`config.mk`:
```
export PLATFORM = ihp-sg13g2
export DESIGN_NAME = id_hazard_branch_unit
export DESIGN_NICKNAME = d
export VERILOG_FILES = /design/src/rtl/id_hazard_branch_unit.sv
export SDC_FILE = /design/constraint.sdc
export NUM_CORES = 1
export LEC_CHECK = 0
export BUFFER_PORTS_ARGS = -buffer_cell sg13g2_buf_4
export CORE_MARGIN = 20
export CORE_UTILIZATION = 33
export DETAILED_ROUTE_END_ITERATION = 7
export SKIP_CTS_REPAIR_TIMING = 1
export SLEW_MARGIN = 40
export SYNTH_ARGS = -nofsm -noshare
export SYNTH_HDL_FRONTEND = slang
export SYNTH_SLANG_ARGS = --single-unit
```
`constraint.sdc`:
```
create_clock -name clk -period 2.2 [get_ports clk]
set_input_delay 0.44 -clock clk [delete_from_list [all_inputs] [get_ports clk]]
set_output_delay 0.44 -clock clk [all_outputs]
set_load 0.05 [all_outputs]
```
`src/rtl/id_hazard_branch_unit.sv`:
```
// Decode-stage hazard and branch unit: owns the IF/ID register, detects load-use
// and branch-operand hazards, and resolves BEQ/BNE in ID with a zero-cycle redirect.
module id_hazard_branch_unit #(
    parameter int DATA_W = 32
) (
    input  logic              clk,
    input  logic              rst,
    input  logic [DATA_W-1:0] IF_PC,
    input  logic [DATA_W-1:0] IF_instruction,
    input  logic [DATA_W-1:0] RsData,
    input  logic [DATA_W-1:0] RtData,
    input  logic              EX_MemRead,
    input  logic              EX_RegWrite,
    input  logic [4:0]        EX_Dest,
    output logic              BranchTaken,
    output logic [DATA_W-1:0] BranchOffset,
    output logic              PCWrite,
    output logic [DATA_W-1:0] ID_PC,
    output logic [DATA_W-1:0] ID_instruction,
    output logic              ID_valid,
    output logic              ID_bubble,
    output logic [4:0]        Rs,
    output logic [4:0]        Rt
);

    typedef enum logic [1:0] {
        RUN   = 2'd0,
        HOLD2 = 2'd1,
        HOLD1 = 2'd2
    } state_t;

    localparam logic [5:0] OP_RTYPE = 6'h00;
    localparam logic [5:0] OP_BEQ   = 6'h04;
    localparam logic [5:0] OP_BNE   = 6'h05;
    localparam logic [5:0] OP_SW    = 6'h2B;

    function automatic logic signed [DATA_W-1:0] sext_imm16(input logic signed [15:0] imm);
        return DATA_W'(imm);
    endfunction

    state_t            state_q, state_d;
    logic [DATA_W-1:0] id_pc_q, id_pc_d;
    logic [DATA_W-1:0] id_instr_q, id_instr_d;
    logic              id_valid_q, id_valid_d;

    logic [5:0] op;
    logic [4:0] rs_idx, rt_idx;
    logic       is_beq, is_bne, is_branch, rt_is_src;
    logic       hz_use, hold_req, stall, br_cond, br_taken;
    logic signed [DATA_W-1:0] offset_ext;

    assign op     = id_instr_q[31:26];
    assign rs_idx = id_instr_q[25:21];
    assign rt_idx = id_instr_q[20:16];

    assign is_beq    = (op == OP_BEQ);
    assign is_bne    = (op == OP_BNE);
    assign is_branch = is_beq || is_bne;
    // LW and unlisted opcodes use Rt as a destination or not at all.
    assign rt_is_src = (op == OP_RTYPE) || (op == OP_SW) || is_branch;

    assign hz_use = id_valid_q && EX_RegWrite && (EX_Dest != 5'd0) &&
                    ((EX_Dest == rs_idx) || (rt_is_src && (EX_Dest == rt_idx)));

    always_comb begin
        state_d  = state_q;
        hold_req = 1'b0;
        unique case (state_q)
            RUN: begin
                if (hz_use && (EX_MemRead || is_branch)) begin
                    hold_req = 1'b1;
                    state_d  = (EX_MemRead && is_branch) ? HOLD2 : HOLD1;
                end
            end
            HOLD2:   state_d = HOLD1;
            HOLD1:   state_d = RUN;
            default: state_d = RUN;
        endcase
    end

    assign stall = (state_q != RUN) || hold_req;

    // Branch compare uses operands already forwarded by the datapath.
    assign br_cond  = id_valid_q &&
                      ((is_beq && (RsData == RtData)) || (is_bne && (RsData != RtData)));
    assign br_taken = !stall && br_cond;

    always_comb begin
        id_pc_d    = id_pc_q;
        id_instr_d = id_instr_q;
        id_valid_d = id_valid_q;
        if (!stall) begin
            id_pc_d = IF_PC;
            if (br_taken) begin
                id_instr_d = '0;
                id_valid_d = 1'b0;
            end else begin
                id_instr_d = IF_instruction;
                id_valid_d = 1'b1;
            end
        end
    end

    always_ff @(posedge clk or negedge rst) begin
        if (!rst) begin
            state_q    <= RUN;
            id_pc_q    <= '0;
            id_instr_q <= '0;
            id_valid_q <= 1'b0;
        end else begin
            state_q    <= state_d;
            id_pc_q    <= id_pc_d;
            id_instr_q <= id_instr_d;
            id_valid_q <= id_valid_d;
        end
    end

    assign offset_ext     = sext_imm16(id_instr_q[15:0]);
    assign BranchOffset   = offset_ext;
    assign BranchTaken    = br_taken;
    assign PCWrite        = stall;
    assign ID_bubble      = stall;
    assign ID_PC          = id_pc_q;
    assign ID_instruction = id_instr_q;
    assign ID_valid       = id_valid_q;
    assign Rs             = rs_idx;
    assign Rt             = rt_idx;

endmodule

```
==> results.toml, run 1 <==
[status]
status = "finished, violations left"
violations = "fanout limit"

[drt]
via_per_inst = 5.382
ant_nets = 0
dr_total_vias = 3202
remaining_drc_errors = 0
first_pass_iters = 4
wl_um = 19320
wl_per_cell_um = 32.47
drt_iter0_markers = 99

[clock_network]
numCtsBuffers = 17
cts.sinks = 67
ctsLongestPathBuffers = 2
clk_pin_slew_ps = 30
htree_levels = 4
cts_tree = "done"
clk_latency_ps = 330
cts-root-buf = "buf_4"

[power_and_ir_drop]
clock_power_share_pct = 14.3
p_total_mw = 6.476
p_comb_share_pct = 47.2
vdd_drop_max_mv = 5.766
p_leak_nw = 608.8
power.density_mw_per_mm2 = 641.5
cell_internal_pwr_mw = 3.917
swShare_pct = 39.50
p_sw_mw = 2.558
seqPwrFrac_pct = 38.5

[floorplanning]
initial_utilization_pct = 34.59
die_w_um = 178.5
die_area_mm2 = 0.03185
die_h_um = 178.5
core_region_area_mm2 = 0.01829
ioPinCount = 247
row_count = 35
nWellTaps = 0

[cells_and_area]
postLayoutCoreUtil_pct = 55.20
final_common_cell = "buf_4"
finalNetCount = 721
final_cell_mix = "247 x buf_4, 67 x dfrbpq_1, 66 x o21ai_1"
antenna_cells = 0
syn_to_final_growth_pct = 59.56
layout-drive-gt1-share_pct = 45.04

[global_routing]
grt_pass1_vias = 3576
gr-total-overflow = 0
track_usage_pct = 8.106
grt_first_pass_wirelength_um = 27870
antenna_found_initial = 0
grt_max_degree = 17

[synthesis]
syn_inst = 342
synthTopCellsByArea = "dfrbpq_1 52%, mux2_1 9.5%, o21ai_1 9.5%"
yosysTopAreaCell = "dfrbpq_1"
ys_seq_area_share_pct = 51.88
synth.net_count = 479
yosys_warnings = 1
synth_top_area_share_pct = 51.88
syn_area_mm2 = 0.006327
syn_avg_cell_area_um2 = 18.50
ys_types = 25
synth-seq-cells = 67

[timing]
finalSetupViolCount = 0
period_share_pct = 90.68
clock_skew_ps = 2.907
worstMarginPinSlew_ps = 289.0
tns_ps = 0
finalHoldViolations = 0
period_minus_slack_ps = 1995
holdWs_ps = 274.3
relSlewSlack_pct = 88.47
drv_fanout = 1
rsz0062_at_grt = "no"
fmax_mhz = 501.3
drv_slew = 0

[job]
drv_cap = 0

[worst_hold_path]
hold_class = "flop to flop"
holdPathStages = 1

[setup_path]
start_kind = "input port"
crit_path_end_kind = "primary output"
path_max_fanout = 2
worstPathArrival_ps = 1550
cp.required_ps = 1760
rr_worst_depth = 9
worst-setup-path-type = "input port to primary output"

[placement]
portBuffers = 246
dp_hpwl_um = 16520
gp_congestion = 0.6639
cells in the mapped netlist (all sizes together):
master / n
or3: 2
or2: 1
nor3: 4
nor4: 9
o21ai: 66
xor2: 36
nand4: 3
mux2: 33
nor2: 3
inv: 3
nand2: 3
dfrbpq: 67
a21o: 1
nor2b: 1
a21oi: 5
buf: 63
nand3: 34
and2: 1
xnor2: 6
or4: 1
layout make-up:
type,count,area (um^2)
Clock inverter,13,70.76
Clock buffer,17,391.9
Sequential cell,67,3282
Multi-Input combinational cell,209,2466
Fill cell,982,8194
Timing Repair Buffer,286,3863
Inverter,3,21.77
power groups by stage:
stage / combinational (mW) / clock, mW / sequential (mW)
finish: 3.06 / 0.925 / 2.50
global route: 3.17 / 1.00 / 2.55
CTS: 3.10 / 0.942 / 2.51
detailed placement: 3.09 / 0 / 2.52
global placement: 3.08 / 0 / 2.50
floorplan: 1.15 / 0 / 3.21
registers in the layout, indices dropped and copies added (netlist names):
| register | flops |
|---|---|
| ID_valid | 1 |
| ID_PC | 32 |
| state_q | 2 |
| ID_instruction | 32 |
cell families (layout without fill, tap and decap cells):
kind of cell    count (synthesis)  in the layout  synth area share, %
compound gates                 72             72                10.55
flops                          67             67                51.88
buf+inv                        66            319                9.148
simple gates                   62             62                9.320
xor+xnor                       42             42                9.636
mux                            33             33                9.464
stage by stage:
stage                     cells  instance area (um^2)  setup WS, ps
after floorplan             342                  6327         223.3
after global placement      565                  9633         225.2
after detailed placement    565                  9633         194.3
after CTS                   595                 10100         192.0
after global routing        595                 10100         103.8
final                       595                 10100         205.1
final timing paths:
path,startpoint,end,slack [ps]
worst max-delay path,RsData[21],BranchTaken,210
worst min-delay path,state_q[1],state_q[1],270
worst max register to register,ID_instruction[18],ID_instruction[10],470
worst min register to register,state_q[1],state_q[1],270
max in group asynchronous,rst,ID_instruction[10],1360
min in group asynchronous,rst,ID_PC[9],290
worst max-delay path: stages:
cell and delay [ps]:
buf_4 60, xor2_1 100, nor4_1 220, nand4_1 210, or3_1 210, a21oi_2 80
and2_1 100, buf_4 130
layer usage:
metal	up-vias	wire length (um)	track usage, %
Metal1	1706	-	-
Metal2	1473	9978	19.10
Metal3	23	9257	13.87
Metal4	0	85	0
Metal5	-	0	0
No activity file was read; power rests on OpenSTA's default activity.
==> run 2, diff against run 1 <==
PLACE_DENSITY_LB_ADDON = 0.3   (was unset)
==> run 2 against run 1 <==
  * The flow still finishes with violations (fanout limit)
  * Total power barely moved
  * Cell count rose by 0.50%
  * Global-route usage barely moved
  * Register-to-register slack got worse by 70 ps
  * Clock power barely moved
  * Non-clock buffer count increased by 3
  * Utilization is 0.12 points higher
  * Fmax down 0.81%
  * Sequential power is essentially flat
  * Largest cell class unchanged
==> results.toml, run 2 (synthesis gave the netlist of run 1 again) <==
[power_and_ir_drop]
clock_power_share_pct = 14.2
seqPwrFrac_pct = 38.6
cell_internal_pwr_mw = 3.919
p_sw_mw = 2.560
swShare_pct = 39.51
p_leak_nw = 608.7
p_total_mw = 6.480
power.density_mw_per_mm2 = 640.5
p_comb_share_pct = 47.1
vdd_drop_max_mv = 6.551

[global_routing]
grt_first_pass_wirelength_um = 27990
antenna_found_initial = 0
track_usage_pct = 8.141
grt_max_degree = 17
gr-total-overflow = 0
grt_pass1_vias = 3595

[drt]
wl_metal2_um = 10420
first_pass_iters = 4
route.metal3.wl_um = 8938
ant_nets = 0
drt_iter0_markers = 159
via_per_inst = 5.308
wl_um = 19400
wl_per_cell_um = 32.44
dr_total_vias = 3174
remaining_drc_errors = 0
wl_metal4_um = 40

[cells_and_area]
final_cell_mix = "247 x buf_4, 67 x dfrbpq_1, 66 x o21ai_1"
layout-drive-gt1-share_pct = 44.82
finalNetCount = 724
postLayoutCoreUtil_pct = 55.32
final_common_cell = "buf_4"
antenna_cells = 0
syn_to_final_growth_pct = 59.91
stdcell_count = 598

[setup_path]
crit_path_end_kind = "primary output"
cpMaxStageDelayCell = "dfrbpq_1"
slowest_delay_ps = 250
path_cells = "xnor2_1 > nand4_1 > or4_1 > a21oi_2 > nor2_2 > and2_1 > buf_4"
cp.required_ps = 1760
worst-setup-path-type = "flop to primary output"
start_kind = "flop"
worstPathArrival_ps = 1570
path_max_fanout = 6

[placement]
gp_congestion = 0.6706
placedCellCount = 568
dp_hpwl_um = 16790
portBuffers = 246

[timing]
clock_skew_ps = 4.153
finalSetupViolCount = 0
period_minus_slack_ps = 2011
worstMarginPinSlew_ps = 243.8
period_share_pct = 91.41
holdWs_ps = 279.5
relSlewSlack_pct = 90.28
fmax_mhz = 497.2
drv_fanout = 1
rsz0062_at_grt = "no"
tns_ps = 0
drv_slew = 0
finalHoldViolations = 0

[clock_network]
cts-root-buf = "buf_4"
ctsLongestPathBuffers = 2
htree_levels = 4
cts.sinks = 67
clk_latency_ps = 330
cts_tree = "done"
clk_pin_slew_ps = 30
numCtsBuffers = 17

[floorplanning]
initial_utilization_pct = 34.59
row_count = 35
core_region_area_mm2 = 0.01829
die_h_um = 178.5
die_area_mm2 = 0.03185
die_w_um = 178.5
nWellTaps = 0
ioPinCount = 247

[status]
violations = "fanout limit"
status = "finished, violations left"

[job]
drv_cap = 0

[worst_hold_path]
hold_class = "flop to flop"
[run 2: routing by layer]
| metal | vias up | global-route usage (%) | share of wire, % |
|---|---|---|---|
| Metal1 | 1711 | - | - |
| Metal2 | 1449 | 19.80 | 54 |
| Metal3 | 14 | 13.45 | 46 |
| Metal4 | 0 | 0 | 0.21 |
| Metal5 | - | 0 | 0 |
[run 2: critical path, delay by kind of cell (launching register included)]
kind | cells | cell delay, ps
AO/OA/AOI/OAI | 1 | 140
XOR/XNOR | 1 | 120
buffers and inverters | 1 | 110
flip-flops | 1 | 250
AND/OR/NAND/NOR | 4 | 630
[run 2: path summary, 6_finish.rpt]
| kind | start | to | slack, ps | depth (start not counted) |
|---|---|---|---|---|
| setup / recovery | ID_instruction[18] | BranchTaken | 190 | 7 |
| hold / removal | state_q[1] | state_q[1] | 280 | 1 |
| setup reg to reg | ID_instruction[18] | ID_PC[11] | 400 | 9 |
| hold reg to reg | state_q[1] | state_q[1] | 280 | 1 |
| max in group asynchronous | rst | ID_instruction[13] | 1360 | 3 |
| min in group asynchronous | rst | ID_PC[0] | 310 | 1 |
[run 2: power by group through the flow]
stage | registers (mW) | logic (mW) | clock network, mW
after global placement | 2.51 | 3.08 | 0
final | 2.50 | 3.05 | 0.923
after floorplan | 3.21 | 1.15 | 0
after global routing | 2.56 | 3.17 | 1.00
after detailed placement | 2.53 | 3.08 | 0
after CTS | 2.51 | 3.09 | 0.947
[run 2: through the flow]
step | setup WS [ps] | instance area (um^2)
2_1_floorplan | 223.3 | 6327
3_3_place_gp | 171.9 | 9654
3_5_place_dp | 91.68 | 9654
4_1_cts | 168.2 | 10120
5_1_grt | 64.98 | 10120
6_report | 188.9 | 10120
[run 2: area by class of cell]
cell class | count | area [um^2]
Fill cell | 977 | 8172
Timing Repair Buffer | 289 | 3885
Sequential cell | 67 | 3282
Multi-Input combinational cell | 209 | 2466
Clock buffer | 17 | 391.9
Clock inverter | 13 | 70.76
Inverter | 3 | 21.77
==> run 3, diff against run 2 <==
ABC_AREA = 1   (was unset)
==> run 3 against run 2 <==
  * Count of clock-buffer cells in the layout did not move
  * Register-to-register slack improved by 200 ps
  * Routed wire length fell by 1.5%
  * Die area grew 5.0%
  * Via count increased by 7.8%
  * Total power is 12% higher
  * Sequential cell count stayed put
  * Highest routed layer unchanged
  * Critical path depth up 4
  * The run still ends with fanout limit unresolved
  * Synthesized area increased by 6.4%
  * Worst setup slack improved by 210 ps
  * Combinational power is 4% higher
  * Sequential share of layout area decreased by 1.7 points
==> results.toml, run 3 <==
[status]
status = "finished, violations left"
violations = "fanout limit"

[synthesis]
syn_avg_cell_area_um2 = 15.41
syn_area_mm2 = 0.006733
synthTopCellsByArea = "dfrbpq_1 49%, nand2_1 14%, xnor2_1 8.4%"
ys_types = 24
synthSimpleGateAreaFrac_pct = 23.01
yosysTopAreaCell = "dfrbpq_1"
syn_inst = 437
synth.mux.area_fraction_pct = 0
synth-seq-cells = 67
ys_seq_area_share_pct = 48.75
yosys_warnings = 1
synthTopCellsByCount = "128 x nand2_1, 67 x dfrbpq_1, 43 x buf_1"
synth_comb_area_leader = "simple AND/OR/NAND/NOR gates"
synth_compound_area_share_pct = 4.743
synth_most_common_cell = "nand2_1"
synth_top_area_share_pct = 48.75
synth_ff_type = "dfrbpq_1"
synth-xor-area-share_pct = 9.054
synth.net_count = 574

[job]
drv_cap = 0

[timing]
worstMarginPinSlew_ps = 415.5
relSlewSlack_pct = 83.43
rsz0062_at_grt = "no"
period_minus_slack_ps = 1803
fmax_mhz = 554.8
finalSetupViolCount = 0
drv_slew = 0
finalHoldViolations = 0
worst_slack_ps = 397.4
drv_fanout = 1
tns_ps = 0
period_share_pct = 81.94
clock_skew_ps = 10.10

[setup_path]
path_max_fanout = 2
r2r_end = "ID_PC[29]"
rr_worst_depth = 12
crit_path_end_kind = "primary output"
cp-startpoint = "RsData[13]"
worst-setup-path-type = "input port to primary output"
crit_end = "BranchTaken"
start_kind = "input port"
cp.required_ps = 1760
worstPathArrival_ps = 1360
r2r_slack_ps = 600
rr_startpoint = "ID_instruction[27]"

[clock_network]
cts_tree = "done"
clk_pin_slew_ps = 30
cts.sinks = 67
clk_latency_ps = 290
numCtsBuffers = 17
cts-root-buf = "buf_8"
htree_levels = 4
ctsLongestPathBuffers = 2

[floorplanning]
die_h_um = 182.8
die_w_um = 182.8
die_area_mm2 = 0.03343
row_count = 37
ioPinCount = 247
initial_utilization_pct = 33.77
core_region_area_mm2 = 0.01994
nWellTaps = 0

[drt]
wl_per_cell_um = 27.53
drt_iter0_markers = 95
dr_total_vias = 3420
first_pass_iters = 4
via_per_inst = 4.928
wl_um = 19110
remaining_drc_errors = 0
ant_nets = 0

[power_and_ir_drop]
power.density_mw_per_mm2 = 681.7
swShare_pct = 37.86
cell_internal_pwr_mw = 4.521
clock_power_share_pct = 21.4
p_comb_share_pct = 43.7
p_sw_mw = 2.755
vdd_drop_max_mv = 11.45
p_leak_nw = 677.7
seqPwrFrac_pct = 34.9

[placement]
dp_hpwl_um = 16630
portBuffers = 246
gp_congestion = 0.5861
place_ws_ps = 300.2

[global_routing]
track_usage_pct = 7.723
antenna_found_initial = 0
grt_max_degree = 17
gr-total-overflow = 0
grt_pass1_vias = 3794
grt_first_pass_wirelength_um = 28250

[cells_and_area]
fillers = 1133
layout-drive-gt1-share_pct = 39.91
antenna_cells = 0
final_common_cell = "buf_4"
syn_to_final_growth_pct = 58.56
final_cell_mix = "247 x buf_4, 128 x nand2_1, 67 x dfrbpq_1"
finalNetCount = 820

[worst_hold_path]
hold_class = "flop to flop"
## run 3: cell count changes after synthesis, moves of 4 or more
cell and delta:
buf_1 -13, buf_8 +5, xor2_1 -33, nand2_1 +125
buf_4 +4, nor2_1 +12, nor4_1 -7, inv_1 +36
o21ai_1 -34, mux2_1 -33, xnor2_1 +33
## run 3: power groups by stage
| stage | logic, mW | registers [mW] | clock network [mW] |
|---|---|---|---|
| after global routing | 3.36 | 2.59 | 1.64 |
| final | 3.18 | 2.54 | 1.56 |
| after detailed placement | 3.22 | 2.56 | 0 |
| after global placement | 3.18 | 2.55 | 0 |
| after CTS | 3.22 | 2.55 | 1.58 |
| after floorplan | 1.48 | 3.23 | 0 |
## run 3: cell type report
class / instances / area [um^2] / area share (%)
Clock buffer: 17 / 749.3 / 7.019
Sequential cell: 67 / 3282 / 30.74
Inverter: 38 / 206.8 / 1.937
Timing Repair Buffer: 288 / 3888 / 36.42
Clock inverter: 13 / 70.76 / 0.6628
Multi-Input combinational cell: 271 / 2478 / 23.22
## run 3: routing by layer
layer	up-vias	wire length, um	global-route usage, %	share of wire (%)
Metal1	1876	-	-	-
Metal2	1522	10320	19.26	54
Metal3	22	8594	12.35	45
Metal4	0	188	0.09443	0.98
Metal5	-	0	0	0
## run 3: per-stage QoR
stage | util, % | power (mW) | instances | area, um^2 | hold WS [ps]
detailed placement | 49.43 | 5.771 | 664 | 9856 | 279.6
global placement | 49.43 | 5.730 | 664 | 9856 | 263.1
finish | 53.54 | 7.277 | 694 | 10680 | 285.4
global route | 53.54 | 7.585 | 694 | 10680 | 274.3
floorplan | - | 4.710 | 437 | 6733 | 249.5
CTS | 53.54 | 7.355 | 694 | 10680 | 290.1
## run 3: logic make-up after synthesis
logic type / Yosys count
buffers and inverters: 99
and+or+nand+nor: 195
DFF: 67
xor gates and xnor gates: 42
AOI/OAI and AO/OA: 34
## run 3: how the worst min path moves through the flow
stage	startpoint	end	slack, ps	cells past startpoint
after floorplan	state_q[1]	state_q[1]	250	1
after global placement	state_q[1]	state_q[1]	260	1
after detailed placement	state_q[1]	state_q[1]	280	1
after CTS	state_q[1]	state_q[0]	290	1
after global routing	IF_instruction[9]	ID_instruction[9]	270	3
final	state_q[1]	state_q[0]	290	1
## run 3: worst max-delay path, cell delays in order
cell	delay (ps)
buf_4	70
xnor2_1	90
nand2_1	70
nor2_1	70
nand2_1	60
nor2_1	110
nand2_1	80
nand2_1	50
nand3_1	90
nor2_2	80
buf_4	150
